$ cat src/rtl/program_loader_if.sv
// Byte-stream input and instruction-memory write port of the program loader.
interface program_loader_if #(parameter int PC_SIZE = 10);
  logic                load_req;
  logic [7:0]          byte_in;
  logic                byte_valid;
  logic                byte_ready;
  logic                mem_write_en;
  logic [PC_SIZE-1:0]  PC_write;
  logic [31:0]         instruction_in;
  logic                core_reset;
  logic                load_done;
  logic                load_error;

  modport master (
    output load_req, byte_in, byte_valid,
    input  byte_ready, mem_write_en, PC_write, instruction_in,
           core_reset, load_done, load_error
  );

  modport slave (
    input  load_req, byte_in, byte_valid,
    output byte_ready, mem_write_en, PC_write, instruction_in,
           core_reset, load_done, load_error
  );
endinterface

$ cat src/rtl/program_loader.sv
// Loads a length-prefixed little-endian instruction stream into fetch-stage
// instruction memory, holding the core in reset until the load completes.
module program_loader #(
  parameter int PC_SIZE = 10
) (
  input  logic             clock,
  input  logic             reset,
  program_loader_if.slave  bus
);
  localparam logic [16:0] DEPTH = 17'd1 << PC_SIZE;

  typedef enum logic [2:0] {IDLE, LEN_LO, LEN_HI, BYTES, WRITE, DONE, ERROR} state_t;

  state_t      state, next;
  logic [15:0] count;
  logic [15:0] word_idx;
  logic [1:0]  byte_sel;
  logic [31:0] instr;
  logic        hs;
  logic [15:0] len_full;
  logic [15:0] idx_next;

  assign hs       = bus.byte_valid & bus.byte_ready;
  assign len_full = {bus.byte_in, count[7:0]};
  assign idx_next = word_idx + 16'd1;

  always_ff @(posedge clock or posedge reset) begin
    if (reset) state <= IDLE;
    else       state <= next;
  end

  always_comb begin
    next = state;
    case (state)
      IDLE:   if (bus.load_req) next = LEN_LO;
      LEN_LO: if (hs) next = LEN_HI;
      LEN_HI: if (hs) begin
        // 17-bit compare so a count of exactly DEPTH is legal
        if ({1'b0, len_full} > DEPTH) next = ERROR;
        else if (len_full == 16'd0)   next = DONE;
        else                          next = BYTES;
      end
      BYTES:  if (hs && byte_sel == 2'd3) next = WRITE;
      WRITE:  next = (idx_next == count) ? DONE : BYTES;
      DONE,
      ERROR:  if (bus.load_req) next = LEN_LO;
      default: next = IDLE;
    endcase
  end

  always_ff @(posedge clock or posedge reset) begin
    if (reset) begin
      count    <= '0;
      word_idx <= '0;
      byte_sel <= '0;
      instr    <= '0;
    end else begin
      case (state)
        LEN_LO: if (hs) count[7:0] <= bus.byte_in;
        LEN_HI: if (hs) begin
          count[15:8] <= bus.byte_in;
          word_idx    <= '0;
          byte_sel    <= '0;
        end
        BYTES: if (hs) begin
          instr[8*byte_sel +: 8] <= bus.byte_in;
          byte_sel               <= byte_sel + 2'd1;
        end
        WRITE: word_idx <= idx_next;
        default: ;
      endcase
    end
  end

  // Every output comes from state or registers, never straight from inputs.
  assign bus.byte_ready     = (state == LEN_LO) || (state == LEN_HI) || (state == BYTES);
  assign bus.mem_write_en   = (state == WRITE);
  assign bus.PC_write       = word_idx[PC_SIZE-1:0];
  assign bus.instruction_in = instr;
  assign bus.core_reset     = (state != DONE);
  assign bus.load_done      = (state == DONE);
  assign bus.load_error     = (state == ERROR);
endmodule

$ cat src/flat_wrapper.sv
// flat-port wrapper written by rule: the top's interface ports become plain ports
module program_loader_flat 
#(
  parameter int PC_SIZE = 10
)
  (clock, reset, bus_load_req, bus_byte_in, bus_byte_valid, bus_byte_ready, bus_mem_write_en, bus_PC_write, bus_instruction_in, bus_core_reset, bus_load_done, bus_load_error);
  program_loader_if #(.PC_SIZE(PC_SIZE)) bus_i ();
  input  logic clock;
  input  logic reset;
  input wire logic [$bits(bus_i.load_req)-1:0] bus_load_req;
  input wire logic [$bits(bus_i.byte_in)-1:0] bus_byte_in;
  input wire logic [$bits(bus_i.byte_valid)-1:0] bus_byte_valid;
  output wire logic [$bits(bus_i.byte_ready)-1:0] bus_byte_ready;
  output wire logic [$bits(bus_i.mem_write_en)-1:0] bus_mem_write_en;
  output wire logic [$bits(bus_i.PC_write)-1:0] bus_PC_write;
  output wire logic [$bits(bus_i.instruction_in)-1:0] bus_instruction_in;
  output wire logic [$bits(bus_i.core_reset)-1:0] bus_core_reset;
  output wire logic [$bits(bus_i.load_done)-1:0] bus_load_done;
  output wire logic [$bits(bus_i.load_error)-1:0] bus_load_error;
  assign bus_i.load_req = bus_load_req;
  assign bus_i.byte_in = bus_byte_in;
  assign bus_i.byte_valid = bus_byte_valid;
  assign bus_byte_ready = bus_i.byte_ready;
  assign bus_mem_write_en = bus_i.mem_write_en;
  assign bus_PC_write = bus_i.PC_write;
  assign bus_instruction_in = bus_i.instruction_in;
  assign bus_core_reset = bus_i.core_reset;
  assign bus_load_done = bus_i.load_done;
  assign bus_load_error = bus_i.load_error;
  program_loader #(.PC_SIZE(PC_SIZE)) u_core (.clock(clock), .reset(reset), .bus(bus_i));
endmodule
$ cat config.mk
export PLATFORM = ihp-sg13g2
export DESIGN_NAME = program_loader_flat
export DESIGN_NICKNAME = d
export VERILOG_FILES = /design/src/rtl/program_loader_if.sv /design/src/rtl/program_loader.sv /design/src/flat_wrapper.sv
export SDC_FILE = /design/constraint.sdc
export NUM_CORES = 1
export LEC_CHECK = 0
export ABC_CLOCK_PERIOD_IN_PS = 4850
export BUFFER_PORTS_ARGS = -buffer_cell sg13g2_buf_2
export CORE_ASPECT_RATIO = 2
export CORE_MARGIN = 25
export CORE_UTILIZATION = 50
export DETAILED_ROUTE_END_ITERATION = 7
export GPL_TIMING_DRIVEN = 0
export HOLD_SLACK_MARGIN = 0.1
export PLACE_DENSITY = 0.73
export SYNTH_ARGS = -nofsm -noshare
export SYNTH_HDL_FRONTEND = slang
export SYNTH_SLANG_ARGS = --single-unit
$ cat constraint.sdc
create_clock -name clock -period 4.85 [get_ports clock]
set_input_delay 0.97 -clock clock [delete_from_list [all_inputs] [get_ports clock]]
set_output_delay 0.97 -clock clock [all_outputs]
set_load 0.01 [all_outputs]
$ cat ihp-sg13g2_excerpts/config.mk
# Some lines of ihp-sg13g2/config.mk
# A value set with ?= is a default, which the design's own settings replace.
export DONT_USE_CELLS += \
sg13g2_lgcp_1 \
sg13g2_sighold \
sg13g2_slgcp_1 \
sg13g2_dfrbp_2
export IO_PLACER_V ?= Metal2
export IO_PLACER_H ?= Metal3
export CORE_MARGIN ?= 17.5
export PLACE_DENSITY ?= 0.65
export MIN_ROUTING_LAYER    ?= Metal2
export MAX_ROUTING_LAYER    ?= Metal5
$ cat ihp-sg13g2_excerpts/tech.lef
# Some lines of ihp-sg13g2/lef/sg13g2_tech.lef
LAYER Metal1
  TYPE ROUTING ;
  DIRECTION HORIZONTAL ;
  PITCH 0.42 ;
  WIDTH 0.16 ;
END Metal1
LAYER Metal2
  TYPE ROUTING ;
  DIRECTION VERTICAL ;
  PITCH 0.48 ;
  WIDTH 0.20 ;
END Metal2
LAYER Metal3
  TYPE ROUTING ;
  DIRECTION HORIZONTAL ;
  PITCH 0.42 ;
  WIDTH 0.20 ;
END Metal3
LAYER Metal4
  TYPE ROUTING ;
  DIRECTION VERTICAL ;
  PITCH 0.48 ;
  WIDTH 0.20 ;
END Metal4
LAYER Metal5
  TYPE ROUTING ;
  DIRECTION HORIZONTAL ;
  PITCH 0.42 ;
  WIDTH 0.20 ;
END Metal5
# Some lines of ihp-sg13g2/lef/sg13g2_stdcell.lef
SITE CoreSite
  CLASS CORE ;
  SIZE 0.48 BY 3.78 ;
END CoreSite
$ cat ihp-sg13g2_excerpts/setRC.tcl
# Some lines of ihp-sg13g2/setRC.tcl
# kohm/um and pF/um, for estimates until the routed wires are extracted.
set_layer_rc -layer Metal2 -resistance 2.53519E-03 -capacitance 1.69121E-04
set_layer_rc -layer Metal3 -resistance 1.54329E-03 -capacitance 1.82832E-04
set_layer_rc -layer Metal4 -resistance 6.31424E-04 -capacitance 1.66454E-04
set_layer_rc -layer Metal5 -resistance 6.84051E-04 -capacitance 8.57431E-05
set_wire_rc -signal -resistance 2.07259E-03 -capacitance 1.73072E-04
set_wire_rc -clock -resistance 2.48603E-03 -capacitance 1.44812E-04
$ cat ihp-sg13g2_excerpts/cells.lib
/* Excerpt of the cell library that the flow read, with its values unchanged. Cells: for some kinds
   of gate, the type with the most total area after synthesis (run 1). It also covers part of the
   worst setup path after layout (run 1). Some of that path's arcs have their delay table, with only
   the index points near the path's slews and loads. The other tables are samples, cut to their
   first index points. Everything else is left out. */
/* ihp-sg13g2/lib/sg13g2_stdcell_typ_1p20V_25C.lib */
library (sg13g2_stdcell_typ_1p20V_25C) {
  delay_model : table_lookup;
  capacitive_load_unit (1,pf);
  leakage_power_unit : "1pW";
  time_unit : "1ns";
  voltage_unit : "1V";
  nom_temperature : 25;
  nom_voltage : 1.2;
  operating_conditions (sg13g2_stdcell_typ_1p20V_25C) {
    process : 1;
    temperature : 25;
    voltage : 1.2;
  }
  lu_table_template (TIMING_DELAY_7x7ds1) {
    variable_1 : input_net_transition;
    variable_2 : total_output_net_capacitance;
  }
  power_lut_template (passive_POWER_7x1ds1) {
    variable_1 : input_transition_time;
  }
  cell (sg13g2_buf_2) {
    area : 9.072;
    pin (X) {
      direction : "output";
      function : "A";
      timing () {
        related_pin : "A";
        timing_sense : positive_unate;
        timing_type : combinational;
        cell_rise (TIMING_DELAY_7x7ds1) {
          index_1 ("0.174, 0.3294");
          index_2 ("0.001, 0.0468, 0.078");
          values ( \
            "0.117733, 0.190429, 0.234213", \
            "0.152792, 0.229717, 0.272788" \
          );
        }
      }
    }
    pin (A) {
      direction : "input";
      capacitance : 0.00261926;
    }
  }
  cell (sg13g2_dfrbpq_1) {
    area : 48.9888;
    cell_leakage_power : 510.516;
    pin (Q) {
      direction : "output";
      function : "IQ";
      timing () {
        related_pin : "CLK";
        timing_sense : non_unate;
        timing_type : rising_edge;
        cell_fall (TIMING_DELAY_7x7ds1) {
          index_1 ("0.0186, 0.0966, 0.174");
          index_2 ("0.001, 0.0234");
          values ( \
            "0.154285, 0.209118", \
            "0.191894, 0.246853", \
            "0.217177, 0.272107" \
          );
        }
      }
    }
    pin (CLK) {
      direction : "input";
      capacitance : 0.00276968;
      internal_power () {
        rise_power (passive_POWER_7x1ds1) {
          index_1 ("0.0186, 0.0966, 0.174");
          values ( \
            "0.0110468, 0.0106605, 0.0106869" \
          );
        }
      }
    }
    pin (D) {
      direction : "input";
      capacitance : 0.00141962;
    }
    pin (RESET_B) {
      direction : "input";
      capacitance : 0.00508666;
    }
    ff (IQ,IQN) {
      clear : "RESET_B'";
      clocked_on : "CLK";
      next_state : "D";
    }
  }
  cell (sg13g2_inv_1) {
    area : 5.4432;
    pin (Y) {
      direction : "output";
      function : "!(A)";
      timing () {
        related_pin : "A";
        timing_sense : negative_unate;
        timing_type : combinational;
        cell_rise (TIMING_DELAY_7x7ds1) {
          index_1 ("0.0186, 0.0966");
          index_2 ("0.001, 0.0234, 0.039");
          values ( \
            "0.0205647, 0.0848969, 0.128137", \
            "0.0398334, 0.127379, 0.172342" \
          );
        }
      }
    }
    pin (A) {
      direction : "input";
      capacitance : 0.00286745;
    }
  }
  cell (sg13g2_mux2_1) {
    area : 18.144;
    cell_leakage_power : 246.339;
    pin (X) {
      direction : "output";
      function : "(!S*A0)+(S*A1)";
    }
    pin (A0) {
      direction : "input";
      capacitance : 0.00278055;
    }
    pin (A1) {
      direction : "input";
      capacitance : 0.00288461;
    }
    pin (S) {
      direction : "input";
      capacitance : 0.00505031;
    }
  }
  cell (sg13g2_nand2_1) {
    area : 7.2576;
    cell_leakage_power : 81.2456;
    pin (Y) {
      direction : "output";
      function : "!(A*B)";
      timing () {
        related_pin : "B";
        timing_sense : negative_unate;
        timing_type : combinational;
        cell_fall (TIMING_DELAY_7x7ds1) {
          index_1 ("0.0186, 0.0966, 0.174, 0.3294");
          index_2 ("0.001, 0.0234");
          values ( \
            "0.0350609, 0.128175", \
            "0.0596944, 0.16506", \
            "0.0739712, 0.196359", \
            "0.0923331, 0.247586" \
          );
        }
      }
    }
    pin (A) {
      direction : "input";
      capacitance : 0.00288593;
    }
    pin (B) {
      direction : "input";
      capacitance : 0.00297812;
    }
  }
  cell (sg13g2_nor2_1) {
    area : 7.2576;
    pin (Y) {
      direction : "output";
      function : "!(A+B)";
      timing () {
        related_pin : "A";
        timing_sense : negative_unate;
        timing_type : combinational;
        cell_rise (TIMING_DELAY_7x7ds1) {
          index_1 ("0.0186, 0.0966");
          index_2 ("0.001, 0.0234, 0.039");
          values ( \
            "0.0419479, 0.172917, 0.262696", \
            "0.0656106, 0.20404, 0.294121" \
          );
        }
      }
    }
    pin (A) {
      direction : "input";
      capacitance : 0.00304068;
    }
    pin (B) {
      direction : "input";
      capacitance : 0.00291906;
    }
  }
  cell (sg13g2_o21ai_1) {
    area : 9.072;
    cell_leakage_power : 126.64;
    pin (Y) {
      direction : "output";
      function : "!((A1+A2)*B1)";
    }
    pin (A1) {
      direction : "input";
      capacitance : 0.00337155;
    }
    pin (A2) {
      direction : "input";
      capacitance : 0.0033406;
    }
    pin (B1) {
      direction : "input";
      capacitance : 0.00320963;
    }
  }
}
* Cells and area after synthesis (run 1), for the excerpt's cell types *
cells by type
  library cell      number  area (µm²)
  dfrbpq_1          69      3,380.2
  mux2_1            50      907.2
  o21ai_1           32      290.3
  nand2_1           24      174.2
  nor2_1            23      166.9
  inv_1             15      81.6
  other types (22)  149     1,576.4
  all cells         362     6,576.9

* Slew, load and delay along the final worst setup path (run 1) *
With extracted wires. A load is pins plus wire; the timer also models wire resistance, so a delay can differ from the table's value at that load.

launch
  path type = register to output
  launch clock arrival = 0.2960 ns

arcs
  library cell  timing arc  transitions   wire delay to the input (ns)  input slew (ns)  load (pF)  arc delay (ns)
  dfrbpq_1      CLK -> Q    rise -> fall  0.0000                        0.0274           0.0116     0.1843
  buf_1         A -> X      fall -> fall  0.0000                        0.0438           0.0135     0.0942
  nor2_1        A -> Y      fall -> rise  0.0001                        0.0505           0.0153     0.1370
  nand2_1       B -> Y      rise -> fall  0.0001                        0.1414           0.0089     0.1084
  inv_1         A -> Y      fall -> rise  0.0001                        0.0729           0.0138     0.0799
  buf_1         A -> X      rise -> rise  0.0001                        0.0714           0.0432     0.1928
  buf_2         A -> X      rise -> rise  0.0017                        0.1811           0.0135     0.1392

at the end point
  data arrival time = 1.2341 ns
  required time = 3.8800 ns
  path slack = 2.6459 ns

==> results_dict.tcl, run 1 <==
set metrics [dict create \
    fin_worst_skew_ns 0.0116 \
    drtPass1Iterations 4 \
    pwr-share-clk_pct 28.1 \
    ir_worst_vdd_uv 2390 \
    netlist_area_sq_mm 0.00658 \
    fin_area_sq_mm 0.00808 \
    worstPathArrival_ns 1.23 \
    p_switching_uw 625 \
    p_sw_share_pct 25.0 \
    vias_per_cell 6.49 \
    worstPathRequired_ns 3.88 \
    io_pins 59 \
    violations "fanout limit" \
    synthesis.nets 374 \
    synth_cell_type_count 28 \
    finalCritPeriodShare_pct 45.4 \
    cp_max_fo 8 \
    cts_setup_buffers 0 \
    combPwrFrac_pct 25.2 \
    fin_nets 475 \
    ys_seq_elements 69 \
    hp-start "u_core.word_idx[15]$_DFFE_PP0P_" \
    taps 0 \
    setup_ws_ns 2.65 \
    grtUsageTotal_pct 7.30 \
    synth_top_area_cell "dfrbpq_1" \
    synth-warning-count 1 \
    power.internal_mw 1.87 \
    p_leak_nw 353 \
    vias 3065 \
    cts_buffers 17 \
    total_power_mw 2.49 \
    core_sq_mm 0.0128 \
    nFillCells 641 \
    dp.final_hpwl_mm 11.1 \
    synth.avg_cell_area_sq_um 18.2 \
    cts_hold_buf 0 \
    root_buffer "buf_8" \
    area_delta_synth_final_pct 22.9 \
    synth_area_leaders "dfrbpq_1 (51%), mux2_1 (14%), o21ai_1 (4.4%)" \
    slew_violations 0 \
    clkTransAtPathRegs_ns 0.03 \
    rows 42 \
    startpoint "u_core.state[0]$_DFFE_PP0P_" \
    wl_per_cell_um 30.0 \
    tns_ns 0 \
    grt_pass1_wl_mm 21.9 \
    drv_fanout 1 \
    overflow 0 \
    fin_crit_ns 2.20 \
    pre_cts_slack_ns 2.51 \
    fmax_mhz 454 \
    grt_pass1_vias 3036 \
    syn_inst 362 \
    die_w_um 131 \
    layout-drive-gt1-share_pct 16.3 \
    grt_max_degree 17 \
    n_antenna_cell 0 \
    ant_nets 0 \
    p_seq_share_pct 46.7 \
    htreeDepth 4 \
    die_h_um 212 \
    cts_sinks 69 \
    worst_pin_slew_ns 0.609 \
    place_area_sq_mm 0.00728 \
    drt_drc_violations_left 0 \
    cp-end-kind "primary output" \
    drv_cap 0 \
    hold_viol 0 \
    r2r-start "u_core.word_idx[0]$_DFFE_PP0P_" \
    start_kind "flop" \
    portBuffers 57 \
    initial_core_util_pct 51.4 \
    drt_iter0_drc 200 \
    antenna_found_initial 0 \
    rsz0062_at_grt "no" \
    yosysSeqAreaShare_pct 51.4 \
    min_path_type "flop to flop" \
    p_per_area_mw_per_mm2 308 \
    synth_top_area_share_pct 51.4 \
    timing.slew.headroom_pct 75.7 \
    clock_tree.buffer_depth 2 \
    wirelength_mm 14.2 \
    worstSetupPathType "flop to primary output" \
    die-area_sq_mm 0.0278 \
    cts_tree "done" \
    worstSkewPairLatency_ns 0.30 \
    gp_congestion 0.507 \
    status "finished with violations" \
    cts_resized 0 \
    setup_viol 0 \
]
-- synth_stat cells --
cell type and instances:
a21o_1 6, a21oi_1 12, a221oi_1 9, a22oi_1 7, and2_1 11, and3_1 3, and4_1 1, buf_1 22
buf_8 1, dfrbpq_1 69, inv_1 15, mux2_1 50, mux2_2 1, nand2_1 24, nand2b_1 6, nand3_1 14
nand3b_1 3, nand4_1 5, nor2_1 23, nor2b_1 12, nor3_1 7, nor4_1 6, nor4_2 1, o21ai_1 32
or2_1 4, or3_1 1, xnor2_1 9, xor2_1 8
-- worst max-delay path: stages, from the launching register on --
cell and delay, ns:
dfrbpq_1 0.18, buf_1 0.09, nor2_1 0.14, nand2_1 0.11
inv_1 0.08, buf_1 0.19, buf_2 0.14
-- logic make-up after synthesis --
group,count (synthesis),share of synthesized area [%]
AO/OA/AOI/OAI,66,10.4
XOR/XNOR,17,3.75
buffers and inverters,38,4.03
flip-flops,69,51.4
multiplexers,51,14.1
AND/OR/NAND/NOR,121,16.4
-- placed cells by master (no fill, tap or decap), types with 2 or more instances in the layout --
cell / count
nand2_1: 24
a21o_1: 6
a21oi_1: 12
inv_1: 26
mux2_1: 50
nor2b_1: 12
buf_1: 47
buf_16: 16
a221oi_1: 9
and2_1: 11
nor2_1: 23
nand3b_1: 3
nand4_1: 5
o21ai_1: 32
dfrbpq_1: 69
a22oi_1: 7
and3_1: 3
or2_1: 4
xor2_1: 8
nand3_1: 14
nor4_1: 6
nand2b_1: 6
xnor2_1: 9
buf_2: 57
nor3_1: 7
buf_8: 2
-- registers in the layout (all words and copies together) (netlist names) --
signal and flops:
u_core.bus.instruction_in 32, u_core.word_idx 16, u_core.byte_sel 2, u_core.state 3
u_core.count 16
-- through the flow --
stage | util (%) | hold WS [ns] | std cells
floorplan | - | 0.280 | 362
global placement | 55.4 | 0.304 | 419
detailed placement | 56.8 | 0.303 | 444
CTS | 63.2 | 0.317 | 472
global route | 63.2 | 0.326 | 472
finish | 63.2 | 0.311 | 472
-- area by class of cell --
| cell class | count | area, sq um | area share (%) |
|---|---|---|---|
| Buffer | 23 | 183 | 2.27 |
| Inverter | 15 | 81.6 | 1.01 |
| Clock inverter | 11 | 59.9 | 0.741 |
| Clock buffer | 17 | 749 | 9.27 |
| Timing Repair Buffer | 82 | 699 | 8.64 |
| Multi-Input combinational cell | 255 | 2930 | 36.3 |
| Sequential cell | 69 | 3380 | 41.8 |
-- power by group through the flow --
| stage | Clock, mW | Combinational, mW | Sequential (mW) |
|---|---|---|---|
| 2_1_floorplan | 0 | 0.385 | 1.16 |
| 3_3_place_gp | 0 | 0.594 | 1.17 |
| 6_report | 0.701 | 0.630 | 1.16 |
| 5_1_grt | 0.737 | 0.693 | 1.19 |
| 4_1_cts | 0.709 | 0.637 | 1.17 |
| 3_5_place_dp | 0 | 0.636 | 1.17 |
-- worst paths after layout --
kind                                                   endpoint  slack (ns)  cells after the start
max in group asynchronous          u_core.count[12]$_DFFE_PP0P_        3.16                      5
worst min register to register  u_core.word_idx[15]$_DFFE_PP0P_        0.31                      1
worst max register to register      u_core.state[2]$_DFFE_PP0P_        3.06                      7
worst max-delay path                           bus_mem_write_en        2.65                      6
worst min-delay path            u_core.word_idx[15]$_DFFE_PP0P_        0.31                      1
min in group asynchronous        u_core.word_idx[7]$_DFFE_PP0P_        1.12                      3
-- routing by layer --
layer | GRT usage [%] | wire length (um) | up-vias
Metal2 | 21.1 | 7920 | 1408
Metal5 | 0 | 0 | -
Metal3 | 9.38 | 5220 | 116
Metal4 | 0.248 | 1040 | 0
Metal1 | - | - | 1541
Power figures use the tool's default switching activity.
==> run 2, diff against run 1 <==
--- a/config.mk
+++ b/config.mk
@@ -5,7 +5,7 @@
 export SDC_FILE = /design/constraint.sdc
 export NUM_CORES = 1
 export LEC_CHECK = 0
-export ABC_CLOCK_PERIOD_IN_PS = 4850
+export ABC_CLOCK_PERIOD_IN_PS = 1900
 export BUFFER_PORTS_ARGS = -buffer_cell sg13g2_buf_2
 export CORE_ASPECT_RATIO = 2
 export CORE_MARGIN = 25
@@ -13,7 +13,7 @@
 export DETAILED_ROUTE_END_ITERATION = 7
 export GPL_TIMING_DRIVEN = 0
 export HOLD_SLACK_MARGIN = 0.1
-export PLACE_DENSITY = 0.73
+export PLACE_DENSITY = 0.76
 export SYNTH_ARGS = -nofsm -noshare
 export SYNTH_HDL_FRONTEND = slang
 export SYNTH_SLANG_ARGS = --single-unit
==> constraint.sdc (replaced) <==
create_clock -name clock -period 1.9 [get_ports clock]
set_input_delay 0.38 -clock clock [delete_from_list [all_inputs] [get_ports clock]]
set_output_delay 0.38 -clock clock [all_outputs]
set_load 0.01 [all_outputs]
==> run 2 against run 1 <==
  * The run still ends with fanout limit unresolved
  * Global-route usage is 0.072 points higher
  * Sequential power grew to 2.6 times the previous value
  * Register-to-register slack worse by 2.9 ns
  * Utilization is 0.23 points higher
  * Worst setup slack worse by 2.5 ns
  * Total power grew to 2.6 times the previous value
  * Via count is 3.3% higher
==> results_dict.tcl, run 2 (same netlist as run 1, synthesis figures left out) <==
set metrics [dict create \
    worst_pin_slew_ns 0.597 \
    clock_tree.buffer_depth 2 \
    fin_nets 477 \
    drtPass1Iterations 4 \
    layout-drive-gt1-share_pct 16.7 \
    slew_violations 0 \
    wl_per_cell_um 30.6 \
    grt_pass1_vias 3061 \
    tns_ns 0 \
    fin_worst_skew_ns 0.00604 \
    gp_congestion 0.526 \
    fmax_mhz 566 \
    largest_reg_flops 32 \
    die-area_sq_mm 0.0278 \
    clkTransAtPathRegs_ns 0.03 \
    worstSetupPathType "flop to flop" \
    dp.final_hpwl_mm 11.3 \
    worstPathArrival_ns 1.92 \
    fin_crit_ns 1.77 \
    drt_drc_violations_left 0 \
    hold_viol 0 \
    critical_path_buf_inv_count 1 \
    whs_ns 0.315 \
    cts_resized 0 \
    finalCritPeriodShare_pct 93.0 \
    timing.slew.headroom_pct 76.2 \
    final_cell_mix "dfrbpq_1 (69), buf_2 (57), mux2_1 (50)" \
    violations "fanout limit" \
    min_path_type "flop to flop" \
    crit_family "simple AND/OR/NAND/NOR gates" \
    start_kind "flop" \
    drt_iter0_drc 215 \
    portBuffers 57 \
    io_pins 59 \
    wirelength_mm 14.5 \
    overflow 0 \
    cp-end-kind "flop" \
    cp_slowest_cell "nand4_1" \
    worstPathRequired_ns 2.05 \
    p_per_area_mw_per_mm2 787 \
    rows 42 \
    crit_chain "buf_1 -> nand4_1 -> nor4_2 -> mux2_2 -> a221oi_1 -> nand3_1 -> o21ai_1" \
    p_leak_nw 351 \
    cpPeakStageDelay_ns 0.33 \
    ant_nets 0 \
    taps 0 \
    setup_viol 0 \
    vias 3166 \
    cp_max_fo 8 \
    drv_fanout 1 \
    n_antenna_cell 0 \
    fin_cells 474 \
    placedCellCount 444 \
    final_util_pct 63.4 \
    grt_max_degree 17 \
    cts_hold_buf 0 \
    cts_buffers 17 \
    vias_per_cell 6.68 \
    grt_pass1_wl_mm 22.1 \
    status "finished with violations" \
    die_w_um 131 \
    cts_sinks 69 \
    core_sq_mm 0.0128 \
    htreeDepth 4 \
    initial_core_util_pct 51.4 \
    drv_cap 0 \
    rsz0062_at_grt "no" \
    worstSkewPairLatency_ns 0.29 \
    cts_tree "done" \
    ir_worst_vdd_uv 9860 \
    area_delta_synth_final_pct 23.4 \
    antenna_found_initial 0 \
    root_buffer "buf_8" \
    total_power_mw 6.39 \
    die_h_um 212 \
    grtUsageTotal_pct 7.37 \
    final_common_cell "dfrbpq_1" \
]
run 2: cell count changes in the layout (fill, tap and decap cells not counted), sizes merged:
cell  delta
buf      +2
run 2: area by class of cell:
type	count	area, sq um
clock inverters	11	59.9
fillers	641	4690
multi-input cells	255	2930
repair buffers	84	728
flip-flops and latches	69	3380
plain buffers	23	183
clock buffers	17	749
inverters	15	81.6
run 2: final timing paths:
path / from / end / slack (ns) / cells after the start
worst max-delay path: u_core.word_idx[8]$_DFFE_PP0P_ / u_core.state[2]$_DFFE_PP0P_ / 0.13 / 7
worst min-delay path: u_core.bus.instruction_in[26]$_DFFE_PP0P_ / u_core.bus.instruction_in[26]$_DFFE_PP0P_ / 0.32 / 1
worst max register to register: u_core.word_idx[8]$_DFFE_PP0P_ / u_core.state[2]$_DFFE_PP0P_ / 0.13 / 7
worst min register to register: u_core.bus.instruction_in[26]$_DFFE_PP0P_ / u_core.bus.instruction_in[26]$_DFFE_PP0P_ / 0.32 / 1
max in group asynchronous: reset / u_core.bus.instruction_in[31]$_DFFE_PP0P_ / 0.60 / 6
min in group asynchronous: reset / u_core.word_idx[6]$_DFFE_PP0P_ / 0.51 / 3
run 2: worst register-to-register path, stage delays in order (launching register included):
cell and delay (ns):
dfrbpq_1 0.18, buf_1 0.15, nand4_1 0.33, nor4_2 0.33
mux2_2 0.25, a221oi_1 0.13, nand3_1 0.12, o21ai_1 0.13
run 2: layer usage:
| metal | vias up | GRT usage, % | routed length [um] |
|---|---|---|---|
| Metal1 | 1545 | - | - |
| Metal2 | 1446 | 21.1 | 7920 |
| Metal3 | 173 | 9.33 | 5330 |
| Metal4 | 2 | 0.613 | 1270 |
| Metal5 | - | 0 | 0 |
run 2: timing repair:
item,CTS,global route
setup buffers,0,2
endpoints found under the setup margin,0,2
endpoints found under the hold margin,0,0
run 2: per-stage QoR:
| step | setup slack, ns | area (sq um) |
|---|---|---|
| 6_report | 0.133 | 8110 |
| 5_1_grt | 0.0222 | 8110 |
| 4_1_cts | 0.105 | 8080 |
| 3_5_place_dp | 0.102 | 7280 |
| 3_3_place_gp | -0.328 | 7090 |
| 2_1_floorplan | 0.108 | 6580 |
run 2: report_power, final:
| part | total [mW] | internal, mW | switching (mW) |
|---|---|---|---|
| sequential | 2.97 | 2.70 | 0.267 |
| clock | 1.78 | 1.27 | 0.508 |
| combinational | 1.63 | 0.792 | 0.840 |
==> run 3, diff against run 2 <==
--- a/config.mk
+++ b/config.mk
@@ -11,6 +11,7 @@
 export CORE_MARGIN = 25
 export CORE_UTILIZATION = 50
 export DETAILED_ROUTE_END_ITERATION = 7
+export GPL_ROUTABILITY_DRIVEN = 0
 export GPL_TIMING_DRIVEN = 0
 export HOLD_SLACK_MARGIN = 0.1
 export PLACE_DENSITY = 0.76
==> constraint.sdc (replaced) <==
create_clock -name clock -period 1.9 [get_ports clock]
set_input_delay 0.095 -clock clock [delete_from_list [all_inputs] [get_ports clock]]
set_output_delay 0.095 -clock clock [all_outputs]
set_load 0.01 [all_outputs]
==> run 3 against run 2 <==
  * Die area unchanged
  * Sequential share of layout area is 0.74 points lower
  * Largest power group unchanged
  * Global-route usage increased by 0.050 points
  * Critical endpoint unchanged
  * The run still ends with fanout limit unresolved
  * Utilization grew 1.1 points
  * Via count is 0.69% higher
==> results_dict.tcl, run 3 (same netlist as run 1, synthesis figures left out) <==
set metrics [dict create \
    crit_chain "buf_1 -> nand4_1 -> nor4_2 -> mux2_2 -> a221oi_1 -> nand3_1 -> o21ai_1" \
    vias_per_cell 6.60 \
    largest_reg_flops 32 \
    fin_nets 486 \
    violations "fanout limit" \
    area_delta_synth_final_pct 25.6 \
    taps 0 \
    io_pins 59 \
    overflow 0 \
    p_seq_share_pct 46.4 \
    worstSetupPathType "flop to flop" \
    grt_pass1_vias 3097 \
    clkTransAtPathRegs_ns 0.03 \
    worstPathRequired_ns 2.05 \
    cts_resized 0 \
    fin_worst_skew_ns 0.00651 \
    combPwrFrac_pct 25.7 \
    worstSkewPairLatency_ns 0.29 \
    die-area_sq_mm 0.0278 \
    core_sq_mm 0.0128 \
    drtPass1Iterations 4 \
    p_sw_share_pct 25.4 \
    initial_core_util_pct 51.4 \
    wirelength_mm 14.6 \
    final_cell_mix "dfrbpq_1 (69), buf_2 (57), mux2_1 (50)" \
    fmax_mhz 566 \
    nFillCells 621 \
    final_common_cell "dfrbpq_1" \
    p_switching_mw 1.62 \
    n_antenna_cell 0 \
    setup_viol 0 \
    layout-drive-gt1-share_pct 16.4 \
    status "finished with violations" \
    cts_buffers 17 \
    startpoint "u_core.word_idx[8]$_DFFE_PP0P_" \
    slew_violations 0 \
    cpPeakStageDelay_ns 0.33 \
    die_h_um 212 \
    critical_path_buf_inv_count 1 \
    worstPathArrival_ns 1.92 \
    ir_worst_vdd_uv 9980 \
    wl_per_cell_um 30.3 \
    crit_family "simple AND/OR/NAND/NOR gates" \
    r2r-start "u_core.word_idx[8]$_DFFE_PP0P_" \
    final-seq-area_sq_mm 0.00338 \
    cp-end-kind "flop" \
    grt_pass1_wl_mm 22.3 \
    dp.final_hpwl_mm 11.3 \
    drt_iter0_drc 195 \
    drv_cap 0 \
    cp_slowest_cell "nand4_1" \
    final_util_pct 64.5 \
    drv_fanout 1 \
    die_w_um 131 \
    fin_crit_ns 1.77 \
    grtUsageTotal_pct 7.42 \
    ant_nets 0 \
    start_kind "flop" \
    fin_cells 483 \
    pwr-share-clk_pct 27.9 \
    vias 3188 \
    p_leak_nw 346 \
    p_per_area_mw_per_mm2 775 \
    portBuffers 57 \
    min_path_type "input port to asynchronous set/reset pin" \
    rows 42 \
    hold_viol 0 \
    htreeDepth 4 \
    drt_drc_violations_left 0 \
    cts_sinks 69 \
    multi_input_area_sq_mm 0.00293 \
    power.internal_mw 4.78 \
    grt_max_degree 17 \
    cp_max_fo 8 \
    placedCellCount 444 \
    tns_ns 0 \
    finalCritPeriodShare_pct 93.0 \
    clock_tree.buffer_depth 2 \
    timing.slew.headroom_pct 76.4 \
    rsz0062_at_grt "no" \
    cts_tree "done" \
    root_buffer "buf_8" \
    antenna_found_initial 0 \
    worst_pin_slew_ns 0.591 \
]
## run 3: changes by cell type in the layout (fill, tap and decap cells not counted)
cell           before  now
dlygate4sd3_1       0    9
## run 3: per-layer routing
| metal | GRT usage [%] | vias to the layer above | wire (um) |
|---|---|---|---|
| Metal2 | 21.3 | 1460 | 8120 |
| Metal4 | 0.613 | 2 | 1180 |
| Metal5 | 0 | - | 8 |
| Metal3 | 9.35 | 161 | 5300 |
| Metal1 | - | 1565 | - |
## run 3: final cells by class
class | count | area share, %
Clock buffer | 17 | 9.07
Timing Repair Buffer | 93 | 10.6
Sequential cell | 69 | 40.9
Clock inverter | 11 | 0.725
Multi-Input combinational cell | 255 | 35.5
Inverter | 15 | 0.988
Buffer | 23 | 2.22
## run 3: metrics by stage
| stage | setup slack (ns) | power (mW) | area, sq um | hold slack (ns) |
|---|---|---|---|---|
| after floorplan | 0.393 | 3.95 | 6580 | 0.191 |
| after global routing | 0.0222 | 6.68 | 8260 | 0.229 |
| after CTS | 0.105 | 6.43 | 8230 | 0.202 |
| final | 0.133 | 6.40 | 8260 | 0.222 |
| after detailed placement | 0.102 | 4.61 | 7280 | 0.310 |
| after global placement | -0.0434 | 4.50 | 7090 | 0.308 |
## run 3: worst register-to-register path, stage by stage, from the launching register on
cell	delay, ns
dfrbpq_1	0.18
buf_1	0.15
nand4_1	0.33
nor4_2	0.33
mux2_2	0.25
a221oi_1	0.13
nand3_1	0.12
o21ai_1	0.13
## run 3: timing repair
action,4_1_cts,5_1_grt
hold buffers,9,0
setup endpoints to repair,0,2
setup buffers,0,2
endpoints found under the hold margin,44,0
## run 3: worst paths after layout
| path | cells after the start | slack, ns | endpoint |
|---|---|---|---|
| max | 7 | 0.13 | u_core.state[2]$_DFFE_PP0P_ |
| min | 3 | 0.22 | u_core.word_idx[6]$_DFFE_PP0P_ |
| max reg2reg | 7 | 0.13 | u_core.state[2]$_DFFE_PP0P_ |
| min reg2reg | 1 | 0.32 | u_core.bus.instruction_in[26]$_DFFE_PP0P_ |
| max in group asynchronous | 6 | 0.88 | u_core.bus.instruction_in[31]$_DFFE_PP0P_ |
| min in group clock | 5 | 0.24 | u_core.state[0]$_DFFE_PP0P_ |
## run 3: power by group through the flow
stage	Combinational [mW]	Clock, mW	Sequential, mW
6_report	1.65	1.79	2.97
5_1_grt	1.79	1.87	3.02
4_1_cts	1.65	1.80	2.97
3_5_place_dp	1.63	0	2.98
3_3_place_gp	1.51	0	2.99
2_1_floorplan	0.983	0	2.97
